$ cat config.mk
export PLATFORM = asap7
export DESIGN_NAME = rr_grant_ctrl
export DESIGN_NICKNAME = d
export VERILOG_FILES = /design/src/rtl/rr_grant_ctrl.sv
export SDC_FILE = /design/constraint.sdc
export NUM_CORES = 1
export LEC_CHECK = 0
export BUFFER_PORTS_ARGS = -buffer_cell BUFx2_ASAP7_75t_R
export CORE_MARGIN = 1.5
export CORE_UTILIZATION = 45
export CORNER = BC
export DETAILED_ROUTE_END_ITERATION = 8
export PLACE_DENSITY = 0.66
export SETUP_SLACK_MARGIN = 2.0
export SLEW_MARGIN = 30
export SYNTH_ARGS = -nofsm -noshare
export SYNTH_HDL_FRONTEND = slang
export SYNTH_HIERARCHICAL = 1
export SYNTH_MINIMUM_KEEP_SIZE = 0
export SYNTH_SLANG_ARGS = --single-unit
$ cat constraint.sdc
# times in ps, capacitances in fF
create_clock -name clock -period 429 [get_ports clock]
set_clock_uncertainty 20 [all_clocks]
set_input_delay 0 -clock clock [delete_from_list [all_inputs] [get_ports clock]]
set_output_delay 0 -clock clock [all_outputs]
set_load 0.5 [all_outputs]
$ cat src/rtl/rr_grant_ctrl.sv
// Round-robin grant controller: exclusive one-hot grants with a mandatory idle
// gap between holders and a hold timer that preempts long contended grants.

module rr_grant_lane #(
    parameter int ID_W = 2,
    parameter int IDX  = 0
) (
    input  logic [ID_W-1:0] i_ptr,
    input  logic [ID_W-1:0] i_k,
    output logic            o_hi,
    output logic            o_sel
);
    // o_hi marks lanes at or after the pointer (first half of the circular search)
    assign o_hi  = (ID_W'(IDX) >= i_ptr);
    assign o_sel = (ID_W'(IDX) == i_k);
endmodule

module rr_grant_ctrl #(
    parameter  int N        = 4,
    parameter  int HOLD_MAX = 8,
    localparam int ID_W     = $clog2(N)
) (
    input  logic            clock,
    input  logic            reset,
    input  logic [N-1:0]    i_req,
    input  logic [N-1:0]    i_rel,
    output logic [N-1:0]    o_gnt,
    output logic [ID_W-1:0] o_gnt_id,
    output logic            o_busy,
    output logic            o_preempt
);
    typedef enum logic {IDLE, GRANT} state_t;

    state_t          r_state, w_state_nxt;
    logic [ID_W-1:0] r_k, w_k_nxt;
    logic [ID_W-1:0] r_ptr, w_ptr_nxt;
    logic [7:0]      r_cnt, w_cnt_nxt;
    logic [N-1:0]    r_gnt, w_gnt_nxt;
    logic            r_preempt, w_preempt_nxt;

    logic [N-1:0]    w_hi_mask;
    logic [N-1:0]    w_k_onehot;
    logic [N-1:0]    w_req_hi;
    logic [ID_W-1:0] w_sel_hi, w_sel_any, w_sel;
    logic [N-1:0]    w_others;
    logic            w_rel_k, w_drop_k, w_timeout, w_release;
    logic [ID_W-1:0] w_k_inc;

    genvar g;
    generate
        for (g = 0; g < N; g++) begin : g_lane
            rr_grant_lane #(.ID_W(ID_W), .IDX(g)) u_lane (
                .i_ptr (r_ptr),
                .i_k   (r_k),
                .o_hi  (w_hi_mask[g]),
                .o_sel (w_k_onehot[g])
            );
        end
    endgenerate

    assign w_req_hi = i_req & w_hi_mask;

    // Lowest index wins inside each half; the upper half (>= ptr) takes precedence.
    always_comb begin
        w_sel_hi  = '0;
        w_sel_any = '0;
        for (int i = N - 1; i >= 0; i--) begin
            if (w_req_hi[i]) w_sel_hi  = ID_W'(i);
            if (i_req[i])    w_sel_any = ID_W'(i);
        end
    end

    assign w_sel     = (|w_req_hi) ? w_sel_hi : w_sel_any;
    assign w_others  = i_req & ~w_k_onehot;
    assign w_rel_k   = |(i_rel & w_k_onehot);
    assign w_drop_k  = ~|(i_req & w_k_onehot);
    assign w_timeout = (|w_others) && (r_cnt == 8'(HOLD_MAX - 1));
    assign w_release = w_rel_k | w_drop_k | w_timeout;
    assign w_k_inc   = (r_k == ID_W'(N - 1)) ? '0 : r_k + ID_W'(1);

    always_comb begin
        w_state_nxt   = r_state;
        w_k_nxt       = r_k;
        w_ptr_nxt     = r_ptr;
        w_cnt_nxt     = r_cnt;
        w_gnt_nxt     = r_gnt;
        w_preempt_nxt = 1'b0;
        case (r_state)
            IDLE: begin
                w_gnt_nxt = '0;
                if (|i_req) begin
                    w_k_nxt     = w_sel;
                    w_gnt_nxt   = {{(N-1){1'b0}}, 1'b1} << w_sel;
                    w_cnt_nxt   = '0;
                    w_state_nxt = GRANT;
                end
            end
            GRANT: begin
                if (w_release) begin
                    w_gnt_nxt     = '0;
                    w_k_nxt       = '0;
                    w_ptr_nxt     = w_k_inc;
                    w_state_nxt   = IDLE;
                    w_preempt_nxt = w_timeout & ~w_rel_k & ~w_drop_k;
                end else if (|w_others && r_cnt != 8'hFF) begin
                    w_cnt_nxt = r_cnt + 8'd1;
                end
            end
            default: w_state_nxt = IDLE;
        endcase
    end

    always_ff @(posedge clock or posedge reset) begin
        if (reset) begin
            r_state   <= IDLE;
            r_k       <= '0;
            r_ptr     <= '0;
            r_cnt     <= '0;
            r_gnt     <= '0;
            r_preempt <= 1'b0;
        end else begin
            r_state   <= w_state_nxt;
            r_k       <= w_k_nxt;
            r_ptr     <= w_ptr_nxt;
            r_cnt     <= w_cnt_nxt;
            r_gnt     <= w_gnt_nxt;
            r_preempt <= w_preempt_nxt;
        end
    end

    assign o_gnt     = r_gnt;
    assign o_gnt_id  = r_k;
    assign o_busy    = |r_gnt;
    assign o_preempt = r_preempt;
endmodule

==> insert_results.sql, run 1 <==
INSERT INTO impl_metrics (metric_group, metric, value, unit) VALUES
('outcome', 'outcome', 'completed', ''),
('critical_path', 'worstPathArrival', '278', 'ps'),
('floorplan', 'fp.dieH', '9.57', 'µm'),
('synth', 'synthArstFlopShare', '100', '%'),
('detailed_routing', 'initial_drc_count', '35', ''),
('clocking', 'clk_latency', '33', 'ps'),
('clocking', 'htreeDepth', '1', ''),
('global_route', 'global_route.overflow_total', '0', ''),
('synth', 'syn_inst', '143', ''),
('power', 'vdd_ir_drop_max', '3.01', 'mV'),
('critical_path', 'cp_top_family', 'simple AND/OR/NAND/NOR gates', ''),
('place', 'post_dp_cell_area', '22.2', 'µm²'),
('synth', 'post_synth_main_area_contributors', 'DFFASRHQNx1_ASAP7_75t_R 35%, AO21x1_ASAP7_75t_R 5.4%, INVx1_ASAP7_75t_R 5.0%', ''),
('place', 'dpl.hpwl', '276', 'µm'),
('finish', 'n_antenna_cell', '0', ''),
('finish', 'area_growth_from_synthesis_to_final_layout', '20.9', '%'),
('critical_path', 'crit_path_end_kind', 'flip-flop', ''),
('global_route', 'grtUsageTotal', '4.96', '%'),
('critical_path', 'critPathMaxStageDelay', '54', 'ps'),
('sta', 'min_period', '276', 'ps'),
('critical_path', 'crit_path_top_delay_cell', 'DFFASRHQNx1_ASAP7_75t_R', ''),
('synth', 'synth-warning-count', '36', ''),
('critical_path', 'critical_path.startpoint_type', 'flip-flop', ''),
('global_route', 'via_count_of_the_first_global_routing_pass', '1321', ''),
('place', 'gpl.final_weighted_congestion', '0.490', ''),
('floorplan', 'rows', '23', ''),
('floorplan', 'die_area', '91.6', 'µm²'),
('detailed_routing', 'detail_route.drc_violations', '0', ''),
('worst_hold_path', 'hold_path.class', 'input pin to flip-flop', ''),
('detailed_routing', 'drt_pass1_iterations', '2', ''),
('power', 'power.static_leakage', '11.3', 'nW'),
('detailed_routing', 'routedWlPerCell', '1.50', 'µm'),
('clocking', 'clock_sink_count', '18', ''),
('finish', 'post_route_cells_drive_above_1_share', '36.5', '%'),
('sta', 'timing.max_slew.rel_slack', '69.8', '%'),
('floorplan', 'floorplan.io_pins', '18', ''),
('sta', 'final_report_max_slew_violation_count', '0', ''),
('detailed_routing', 'vias', '1431', ''),
('floorplan', 'start_util', '47.9', '%'),
('detailed_routing', 'drt.antenna.violating_nets', '0', ''),
('floorplan', 'fp.coreArea', '40.6', 'µm²'),
('global_route', 'grt_pass1_wl', '596', 'µm'),
('synth', 'synth.distinct_cells', '36', ''),
('power', 'power_density_over_the_cells', '13700', 'nW/µm²'),
('detailed_routing', 'finalWirelength', '352', 'µm'),
('clocking', 'cts_resized', '0', ''),
('synth', 'synth_top_area_share', '35.1', '%'),
('clocking', 'cts_inserted_buffers', '3', ''),
('synth', 'seq_area_frac_synth', '35.1', '%'),
('sta', 'setup_total_negative_slack', '0', 'ps'),
('synth', 'netlist_area', '19.4', 'µm²'),
('critical_path', 'critical_path_class', 'flip-flop to flip-flop', ''),
('clocking', 'clock_path_buffers', '2', ''),
('critical_path', 'sum_of_buffers_and_inverters_on_the_critical_path', '2', ''),
('sta', 'post-route-period-util', '64.3', '%'),
('sta', 'setup_viol_count_final', '0', ''),
('synth', 'synth_commonest_cells', '22 x INVx1_ASAP7_75t_R, 18 x DFFASRHQNx1_ASAP7_75t_R, 12 x AO21x1_ASAP7_75t_R', ''),
('detailed_routing', 'detail_route.vias_per_cell', '6.09', ''),
('critical_path', 'cp_max_fo', '12', ''),
('synth', 'ys_dominant_reg_cell', 'DFFASRHQNx1_ASAP7_75t_R', ''),
('clocking', 'post_cts.repair.setup_buffers', '0', ''),
('clocking', 'clk_transition_reported_paths', '20', 'ps'),
('clocking', 'root_buffer', 'BUFx2_ASAP7_75t_R', ''),
('floorplan', 'die_width', '9.57', 'µm'),
('place', 'buffer_ports.inserted', '17', ''),
('critical_path', 'critPathRequiredTime', '431', 'ps'),
('finish', 'nNetsFinal', '201', ''),
('synth', 'syn-mean-instance-area', '0.136', 'µm²'),
('finish', 'finalInstanceArea', '23.5', 'µm²'),
('sta', 'worst-slew-pin-transition', '96.7', 'ps'),
('global_route', 'grt_max_degree', '19', ''),
('sta', 'timing_hold_violations_final', '0', ''),
('flow_run', 'max_cap_violations', '0', ''),
('critical_path', 'cp_cell_sequence', 'INVx1 > AND2x4 > AOI22x1 > BUFx2 > OA211x2 > AND2x2 > NAND3x2 > OA21x2', ''),
('synth', 'yosys_reg_bits', '18', ''),
('synth', 'synth_area_leader_cell', 'DFFASRHQNx1_ASAP7_75t_R', ''),
('synth', 'synthMostInstantiatedCell', 'INVx1_ASAP7_75t_R', ''),
('sta', 'grt_setup_unrepaired', 'false', ''),
('sta', 'timing.fmax', '3620', 'MHz'),
('clocking', 'tritoncts', 'done', '');
[worst paths after layout]
path,from,to,slack [ps],cells after the start
worst min register to register,o_gnt[0],o_gnt[0],21,1
worst max-delay path,o_gnt_id[0],r_cnt[6],153,8
worst max register to register,o_gnt_id[0],r_cnt[6],153,8
max in group asynchronous,reset,r_state,370,6
worst min-delay path,i_req[1],o_gnt[0],1,6
min in group asynchronous,reset,o_preempt,4,6
[where the power goes]
part	total, mW	switching, mW	leakage, nW	internal [mW]
Sequential	0.0990	0.0243	1.93	0.0747
Clock	0.0285	0.0190	0.130	0.00958
Combinational	0.194	0.101	9.25	0.0927
Total	0.321	0.144	11.3	0.177
[routing by layer]
layer  share of wire, %  track usage [%]  routed length (µm)  vias up
M1                    -                -                   -      576
M2                   40             11.7                 142      773
M3                   48             9.44                 168       75
M4                   11             1.87                  37        7
M5                  1.1             1.13                   4        0
M6                    0                0                   0        0
M7                    0                0                   0        -
[worst min-delay path: cells and delay by family]
family	cells	cell delay [ps]
simple gates	2	19
buf+inv	2	24
compound gates	2	22
[through the flow]
stage	hold WS, ps	std cells	util (%)	power [mW]	setup WS [ps]
finish	1.09	235	57.9	0.321	153
global route	1.18	235	57.9	0.335	146
floorplan	-10.0	160	-	0.264	173
global placement	8.91	217	54.7	0.286	164
CTS	0.321	235	57.9	0.322	156
detailed placement	9.08	217	54.7	0.288	160
[registers in the layout, indices dropped and copies added, names as in the netlist]
signal	cells
o_gnt	4
o_gnt_id	2
r_ptr	2
r_cnt	8
r_state	1
o_preempt	1
[layout by cell type (no fill, tap or decap), types with 3 or more instances in the layout]
cell type	n
AND2x2_ASAP7_75t_R	4
AND2x4_ASAP7_75t_R	3
AND3x1_ASAP7_75t_R	3
AND4x1_ASAP7_75t_R	6
AO21x1_ASAP7_75t_R	12
AO22x1_ASAP7_75t_R	3
AOI21x1_ASAP7_75t_R	3
BUFx2_ASAP7_75t_R	35
DFFASRHQNx1_ASAP7_75t_R	18
INVx1_ASAP7_75t_R	22
NAND2x1_ASAP7_75t_R	7
NOR2x1_ASAP7_75t_R	5
OA211x2_ASAP7_75t_R	6
OA21x2_ASAP7_75t_R	5
OAI21x1_ASAP7_75t_R	5
OAI22x1_ASAP7_75t_R	6
OR2x2_ASAP7_75t_R	3
TIEHIx1_ASAP7_75t_R	19
[timing repair]
action,in CTS,in global routing
endpoints found under the hold margin,28,0
hold buffers,15,0
setup endpoints to repair,0,0
[cells by family (layout without fill, tap and decap cells)]
| logic type | Yosys count | count (layout) | synth area share [%] |
|---|---|---|---|
| AOI/OAI and AO/OA | 50 | 50 | 31.7 |
| xor gates and xnor gates | 3 | 3 | 2.48 |
| buffers and inverters | 30 | 59 | 8.55 |
| DFF | 18 | 18 | 35.1 |
| other | 2 | 19 | 0.450 |
| and+or+nand+nor | 40 | 40 | 21.8 |
[area by class of cell]
cell class	count	area [µm²]
inverter	24	1.08
tap	46	1.34
timing repair buffer	32	2.33
fill	226	17.1
multi-input combinational	93	10.9
clock buffer	3	0.219
sequential	18	6.82
tie	19	0.831
Note: power is estimated with default switching activity, not from simulation.
==> run 2, diff against run 1 <==
==> constraint.sdc (replaced) <==
# times in ps, capacitances in fF
create_clock -name clock -period 270 [get_ports clock]
set_clock_uncertainty 20 [all_clocks]
set_input_delay 0 -clock clock [delete_from_list [all_inputs] [get_ports clock]]
set_output_delay 0 -clock clock [all_outputs]
set_load 0.5 [all_outputs]
==> run 2 against run 1 <==
- count of clock-buffer cells in the layout up 1
- hold slack better by 0.27 ps
- non-clock buffer count up 4
- critical path depth unchanged
- sequential power up 46%
- combinational power up 70%
- register-to-register slack worse by 140 ps
- routed wire length up 9.1%
- largest cell class unchanged
==> insert_results.sql, run 2 (synthesis gave the netlist of run 1 again) <==
INSERT INTO impl_metrics (metric_group, metric, value, unit) VALUES
('outcome', 'outcome', 'completed', ''),
('finish', 'finalInstanceArea', '24.0', 'µm²'),
('place', 'post_dp_cell_area', '22.7', 'µm²'),
('flow_run', 'max_cap_violations', '0', ''),
('critical_path', 'critPathRequiredTime', '272', 'ps'),
('detailed_routing', 'finalWirelength', '384', 'µm'),
('finish', 'most_common_cell_after_layout_fill_and_taps_aside', 'BUFx2_ASAP7_75t_R', ''),
('clocking', 'tritoncts', 'done', ''),
('sta', 'setup_total_negative_slack', '0', 'ps'),
('floorplan', 'floorplan.io_pins', '18', ''),
('detailed_routing', 'drt.antenna.violating_nets', '0', ''),
('power', 'power_switching', '0.237', 'mW'),
('detailed_routing', 'vias', '1511', ''),
('power', 'power_density_over_the_cells', '22500', 'nW/µm²'),
('floorplan', 'die_width', '9.57', 'µm'),
('power', 'sequentialPowerShare', '26.8', '%'),
('critical_path', 'cp_top_family', 'simple AND/OR/NAND/NOR gates', ''),
('clocking', 'clock_path_buffers', '2', ''),
('power', 'vdd_ir_drop_max', '4.97', 'mV'),
('finish', 'area_growth_from_synthesis_to_final_layout', '23.7', '%'),
('global_route', 'grtUsageTotal', '5.45', '%'),
('power', 'total_power', '0.541', 'mW'),
('sta', 'timing.max_slew.rel_slack', '72.5', '%'),
('place', 'buffer_ports.inserted', '17', ''),
('sta', 'grt_setup_unrepaired', 'false', ''),
('power', 'power_frac_clock', '12.1', '%'),
('power', 'pwr-share-comb', '61.1', '%'),
('place', 'gpl.final_weighted_congestion', '0.515', ''),
('floorplan', 'start_util', '47.9', '%'),
('clocking', 'cts_inserted_buffers', '3', ''),
('detailed_routing', 'initial_drc_count', '33', ''),
('global_route', 'grt_pass1_wl', '645', 'µm'),
('critical_path', 'critPathMaxStageDelay', '50', 'ps'),
('detailed_routing', 'routedWlPerCell', '1.60', 'µm'),
('critical_path', 'critical_path.startpoint_type', 'flip-flop', ''),
('clocking', 'clock_sink_count', '18', ''),
('place', 'dpl.hpwl', '302', 'µm'),
('sta', 'fin_hold_ws', '1.35', 'ps'),
('sta', 'timing.fmax', '3850', 'MHz'),
('clocking', 'clk_transition_reported_paths', '26', 'ps'),
('critical_path', 'crit_path_end_kind', 'flip-flop', ''),
('finish', 'n_antenna_cell', '0', ''),
('sta', 'worst-slew-pin-transition', '87.8', 'ps'),
('clocking', 'htreeDepth', '1', ''),
('finish', 'finish.utilization', '59.3', '%'),
('sta', 'final_report_max_slew_violation_count', '0', ''),
('critical_path', 'worstPathArrival', '262', 'ps'),
('global_route', 'global_route.overflow_total', '0', ''),
('finish', 'nNetsFinal', '205', ''),
('power', 'power.internal', '0.304', 'mW'),
('finish', 'post_route_cells_drive_above_1_share', '38.1', '%'),
('critical_path', 'cp_max_fo', '12', ''),
('sta', 'post-route-period-util', '96.1', '%'),
('sta', 'setup_viol_count_final', '0', ''),
('detailed_routing', 'detail_route.drc_violations', '0', ''),
('clocking', 'root_buffer', 'BUFx2_ASAP7_75t_R', ''),
('critical_path', 'critical_path_class', 'flip-flop to flip-flop', ''),
('power', 'power.share.switching', '43.8', '%'),
('detailed_routing', 'drt_pass1_iterations', '3', ''),
('global_route', 'via_count_of_the_first_global_routing_pass', '1434', ''),
('critical_path', 'sum_of_buffers_and_inverters_on_the_critical_path', '2', ''),
('floorplan', 'rows', '23', ''),
('critical_path', 'cp_cell_sequence', 'INVx1 > INVx2 > AND2x4 > AO22x1 > OA211x2 > AND2x2 > NAND3x2 > OA21x2', ''),
('global_route', 'grt_max_degree', '19', ''),
('finish', 'nFillCells', '224', ''),
('power', 'power.static_leakage', '12.0', 'nW'),
('finish', 'register_with_the_most_flip_flops', 'r_cnt', ''),
('critical_path', 'crit_path_top_delay_cell', 'DFFASRHQNx1_ASAP7_75t_R', ''),
('finish', 'mostFrequentLayoutCells', '33 x BUFx2_ASAP7_75t_R, 22 x INVx1_ASAP7_75t_R, 19 x TIEHIx1_ASAP7_75t_R', ''),
('finish', 'largest_register_ff_count', '8', ''),
('sta', 'timing_hold_violations_final', '0', ''),
('floorplan', 'die_area', '91.6', 'µm²'),
('sta', 'min_period', '260', 'ps'),
('floorplan', 'fp.coreArea', '40.6', 'µm²'),
('clocking', 'post_cts.repair.setup_buffers', '0', ''),
('detailed_routing', 'detail_route.vias_per_cell', '6.30', ''),
('worst_hold_path', 'hold_path.class', 'input pin to async pin', ''),
('clocking', 'clk_latency', '34', 'ps'),
('floorplan', 'fp.dieH', '9.57', 'µm');
[run 2: cell count changes in the layout (fill, tap and decap cells not counted)]
| cell | change |
|---|---|
| BUFx3_ASAP7_75t_R | +6 |
| BUFx2_ASAP7_75t_R | -2 |
| BUFx8_ASAP7_75t_R | +1 |
[run 2: power groups by stage]
stage / Clock [mW] / Combinational, mW / Sequential, mW
after floorplan: 0 / 0.274 / 0.145
after global placement: 0 / 0.321 / 0.147
after detailed placement: 0 / 0.325 / 0.148
after CTS: 0.0645 / 0.331 / 0.145
after global routing: 0.0680 / 0.346 / 0.147
final: 0.0655 / 0.330 / 0.145
[run 2: area by class of cell]
class,count,area (µm²),area share (%)
Timing Repair Buffer,36,2.71,11.3
Multi-Input combinational cell,93,10.9,45.2
Sequential cell,18,6.82,28.4
Tie cell,19,0.831,3.46
Tap cell,46,1.34,5.58
Clock buffer,4,0.394,1.64
Inverter,24,1.08,4.49
[run 2: worst reg2reg max path, stage by stage, from the launching register on]
cell,delay (ps)
DFFASRHQNx1_ASAP7_75t_R,50
INVx1_ASAP7_75t_R,30
INVx2_ASAP7_75t_R,9
AND2x4_ASAP7_75t_R,16
AO22x1_ASAP7_75t_R,19
OA211x2_ASAP7_75t_R,23
AND2x2_ASAP7_75t_R,29
NAND3x2_ASAP7_75t_R,29
OA21x2_ASAP7_75t_R,24
[run 2: per-stage QoR]
| step | std cells | worst slack (ps) |
|---|---|---|
| after global placement | 223 | 18.1 |
| after floorplan | 160 | 14.2 |
| after global routing | 240 | 5.46 |
| after detailed placement | 223 | 14.0 |
| final | 240 | 10.4 |
| after CTS | 240 | 11.0 |
[run 2: final timing paths]
check | from | endpoint | slack [ps] | depth (start not counted)
max reg2reg | o_gnt_id[1] | r_cnt[6] | 10 | 8
min | reset | o_preempt | 1 | 6
min in group clock | i_req[0] | o_gnt[0] | 2 | 6
max in group asynchronous | reset | o_gnt_id[0] | 213 | 6
min reg2reg | o_gnt[0] | o_gnt[0] | 22 | 1
max | o_gnt_id[1] | r_cnt[6] | 10 | 8
[run 2: per-layer routing]
metal / part of all wire [%] / vias to the layer above / GRT usage [%] / routed length [µm]
M1: - / 585 / - / -
M2: 39 / 821 / 12.6 / 148
M3: 50 / 99 / 10.9 / 191
M4: 10 / 6 / 1.78 / 40
M5: 0.78 / 0 / 0.993 / 3
M6: 0 / 0 / 0 / 0
M7: 0 / - / 0 / 0
[run 2: timing repair]
action	CTS	global route
hold buffers	13	0
hold endpoints to repair	27	0
resized for setup	0	0
==> run 3, diff against run 2 <==
--- a/config.mk
+++ b/config.mk
@@ -6,7 +6,6 @@
 export NUM_CORES = 1
 export LEC_CHECK = 0
 export BUFFER_PORTS_ARGS = -buffer_cell BUFx2_ASAP7_75t_R
-export CORE_MARGIN = 1.5
 export CORE_UTILIZATION = 45
 export CORNER = BC
 export DETAILED_ROUTE_END_ITERATION = 8
==> run 3 against run 2 <==
- total power shrank 2.7%
- first-iteration DRC count increased by 18%
- core utilization shrank 2.4 points
- register-to-register slack improved by 3 ps
- non-clock buffer count up 2
- clock power down 32%
- cell area grew 0.18%
- die area down 20%
- sequential cell count unchanged
- count of clock-buffer cells in the layout decreased by 1
- via count shrank 3.1%
- largest cell class unchanged
==> insert_results.sql, run 3 (synthesis gave the netlist of run 1 again) <==
INSERT INTO impl_metrics (metric_group, metric, value, unit) VALUES
('outcome', 'outcome', 'completed', ''),
('clocking', 'cts_inserted_buffers', '3', ''),
('global_route', 'global_route.overflow_total', '0', ''),
('sta', 'worst-slew-pin-transition', '88.1', 'ps'),
('sta', 'setup_total_negative_slack', '0', 'ps'),
('critical_path', 'crit_path_top_delay_cell', 'DFFASRHQNx1_ASAP7_75t_R', ''),
('sta', 'timing.max_slew.rel_slack', '72.5', '%'),
('clocking', 'tritoncts', 'done', ''),
('floorplan', 'floorplan.io_pins', '18', ''),
('sta', 'timing.fmax', '3900', 'MHz'),
('sta', 'setup_viol_count_final', '0', ''),
('power', 'power_density_over_the_cells', '21800', 'nW/µm²'),
('finish', 'n_antenna_cell', '0', ''),
('place', 'buffer_ports.inserted', '17', ''),
('clocking', 'clk_latency', '33', 'ps'),
('finish', 'nFillCells', '240', ''),
('clocking', 'clock_path_buffers', '2', ''),
('sta', 'grt_setup_unrepaired', 'false', ''),
('detailed_routing', 'routedWlPerCell', '1.56', 'µm'),
('global_route', 'grtUsageTotal', '6.70', '%'),
('finish', 'post_route_cells_drive_above_1_share', '39.5', '%'),
('critical_path', 'cp_top_family', 'buffers and inverters', ''),
('finish', 'mostFrequentLayoutCells', '36 x BUFx2_ASAP7_75t_R, 20 x INVx1_ASAP7_75t_R, 19 x TIEHIx1_ASAP7_75t_R', ''),
('critical_path', 'critical_path.startpoint_type', 'flip-flop', ''),
('critical_path', 'critPathMaxStageDelay', '52', 'ps'),
('global_route', 'grt_max_degree', '19', ''),
('floorplan', 'die_area', '73.5', 'µm²'),
('worst_hold_path', 'hold_path.class', 'input pin to flip-flop', ''),
('sta', 'min_period', '256', 'ps'),
('detailed_routing', 'initial_drc_count', '39', ''),
('sta', 'final_report_max_slew_violation_count', '0', ''),
('global_route', 'grt_pass1_wl', '638', 'µm'),
('clocking', 'root_buffer', 'BUFx2_ASAP7_75t_R', ''),
('clocking', 'clk_transition_reported_paths', '21', 'ps'),
('floorplan', 'fp.coreArea', '42.3', 'µm²'),
('detailed_routing', 'drt.antenna.violating_nets', '0', ''),
('global_route', 'm2_usage', '13.5', '%'),
('detailed_routing', 'detail_route.drc_violations', '0', ''),
('finish', 'regArea', '6.82', 'µm²'),
('power', 'vdd_ir_drop_max', '3.69', 'mV'),
('detailed_routing', 'finalWirelength', '380', 'µm'),
('finish', 'most_common_cell_after_layout_fill_and_taps_aside', 'BUFx2_ASAP7_75t_R', ''),
('detailed_routing', 'detail_route.vias_per_cell', '6.02', ''),
('critical_path', 'cp_cell_sequence', 'INVx2 > INVx2 > AND2x4 > AOI22x1 > BUFx2 > OA211x2 > AND2x2 > NAND3x2 > BUFx3 > OAI21x1', ''),
('flow_run', 'max_cap_violations', '0', ''),
('global_route', 'gr-max-usage-layer', 'M3', ''),
('finish', 'register_with_the_most_flip_flops', 'r_cnt', ''),
('detailed_routing', 'vias', '1464', ''),
('clocking', 'htreeDepth', '1', ''),
('finish', 'largest_register_ff_count', '8', ''),
('place', 'gpl.final_weighted_congestion', '0.485', ''),
('critical_path', 'worstPathArrival', '258', 'ps'),
('floorplan', 'rows', '24', ''),
('finish', 'finish.utilization', '56.9', '%'),
('floorplan', 'fp.dieH', '8.57', 'µm'),
('global_route', 'gr-usage-m4', '1.48', '%'),
('clocking', 'clock_sink_count', '18', ''),
('power', 'power.static_leakage', '11.9', 'nW'),
('critical_path', 'r2r_cells', '10', ''),
('critical_path', 'critical_path_class', 'flip-flop to flip-flop', ''),
('global_route', 'via_count_of_the_first_global_routing_pass', '1448', ''),
('critical_path', 'sum_of_buffers_and_inverters_on_the_critical_path', '4', ''),
('finish', 'area_of_combinational_cells_with_multiple_inputs', '10.9', 'µm²'),
('finish', 'area_growth_from_synthesis_to_final_layout', '23.9', '%'),
('critical_path', 'critPathRequiredTime', '272', 'ps'),
('global_route', 'groute.layer.m3.usage', '14.8', '%'),
('critical_path', 'worstSetupPathDepth', '10', ''),
('sta', 'timing_hold_violations_final', '0', ''),
('place', 'dpl.hpwl', '293', 'µm'),
('clocking', 'post_cts.repair.setup_buffers', '0', ''),
('worst_hold_path', 'timing.hold.worst_path_depth', '6', ''),
('finish', 'nNetsFinal', '207', ''),
('detailed_routing', 'drt_pass1_iterations', '2', ''),
('critical_path', 'crit_path_end_kind', 'flip-flop', ''),
('sta', 'post-route-period-util', '94.9', '%'),
('floorplan', 'die_width', '8.57', 'µm'),
('critical_path', 'critPathMostFrequentCell', 'INVx2_ASAP7_75t_R', ''),
('floorplan', 'start_util', '45.9', '%'),
('critical_path', 'cp_max_fo', '12', '');
[run 3: changes by cell type in the layout (fill, tap and decap cells not counted)]
cell / previous run / this run
BUFx2_ASAP7_75t_R: 33 / 36
BUFx3_ASAP7_75t_R: 6 / 5
INVx2_ASAP7_75t_R: 2 / 4
INVx1_ASAP7_75t_R: 22 / 20
BUFx8_ASAP7_75t_R: 1 / 0
[run 3: worst reg2reg max path: stages (launching register included)]
cell and delay (ps):
DFFASRHQNx1_ASAP7_75t_R 52, INVx2_ASAP7_75t_R 20, INVx2_ASAP7_75t_R 8, AND2x4_ASAP7_75t_R 15
AOI22x1_ASAP7_75t_R 10, BUFx2_ASAP7_75t_R 14, OA211x2_ASAP7_75t_R 24, AND2x2_ASAP7_75t_R 33
NAND3x2_ASAP7_75t_R 18, BUFx3_ASAP7_75t_R 22, OAI21x1_ASAP7_75t_R 10
[run 3: what timing repair did]
| item | CTS | global route |
|---|---|---|
| endpoints found under the setup margin | 0 | 9 |
| hold buffers | 16 | 0 |
| hold endpoints to repair | 28 | 0 |
| resized for setup | 0 | 2 |
[run 3: area by class of cell]
class / count / area share [%]
inverter: 24 / 4.60
timing repair buffer: 38 / 11.8
tap: 48 / 5.81
sequential: 18 / 28.3
multi-input combinational: 93 / 45.1
tie: 19 / 3.45
clock buffer: 3 / 0.908
[run 3: metrics by stage]
stage / instances / total power, mW / cell area, µm² / worst slack [ps] / hold slack, ps
global placement: 224 / 0.466 / 22.7 / 18.7 / 8.57
floorplan: 160 / 0.419 / 20.2 / 14.2 / -10.0
global route: 243 / 0.547 / 24.1 / 6.83 / 2.88
CTS: 243 / 0.527 / 24.1 / 6.50 / 1.29
detailed placement: 224 / 0.470 / 22.7 / 13.5 / 8.32
finish: 243 / 0.526 / 24.1 / 13.7 / 2.25
[run 3: final timing paths]
path | from | endpoint | slack [ps]
setup / recovery | o_gnt_id[1] | r_cnt[7] | 14
hold / removal | i_req[0] | o_gnt[1] | 2
setup reg to reg | o_gnt_id[1] | r_cnt[7] | 14
hold reg to reg | o_gnt[0] | o_gnt[0] | 21
max in group asynchronous | reset | o_gnt[3] | 211
min in group asynchronous | reset | r_cnt[5] | 5
[run 3: per-layer routing]
metal	vias up	wire length (µm)
M7	-	0
M6	0	0
M5	0	8
M4	6	27
M3	60	201
M2	810	142
M1	588	-
[run 3: power breakdown]
part           switching (mW)  total, mW  internal (mW)
clock                  0.0294     0.0446         0.0152
sequential             0.0275      0.146          0.119
combinational           0.177      0.335          0.158
total                   0.234      0.526          0.292
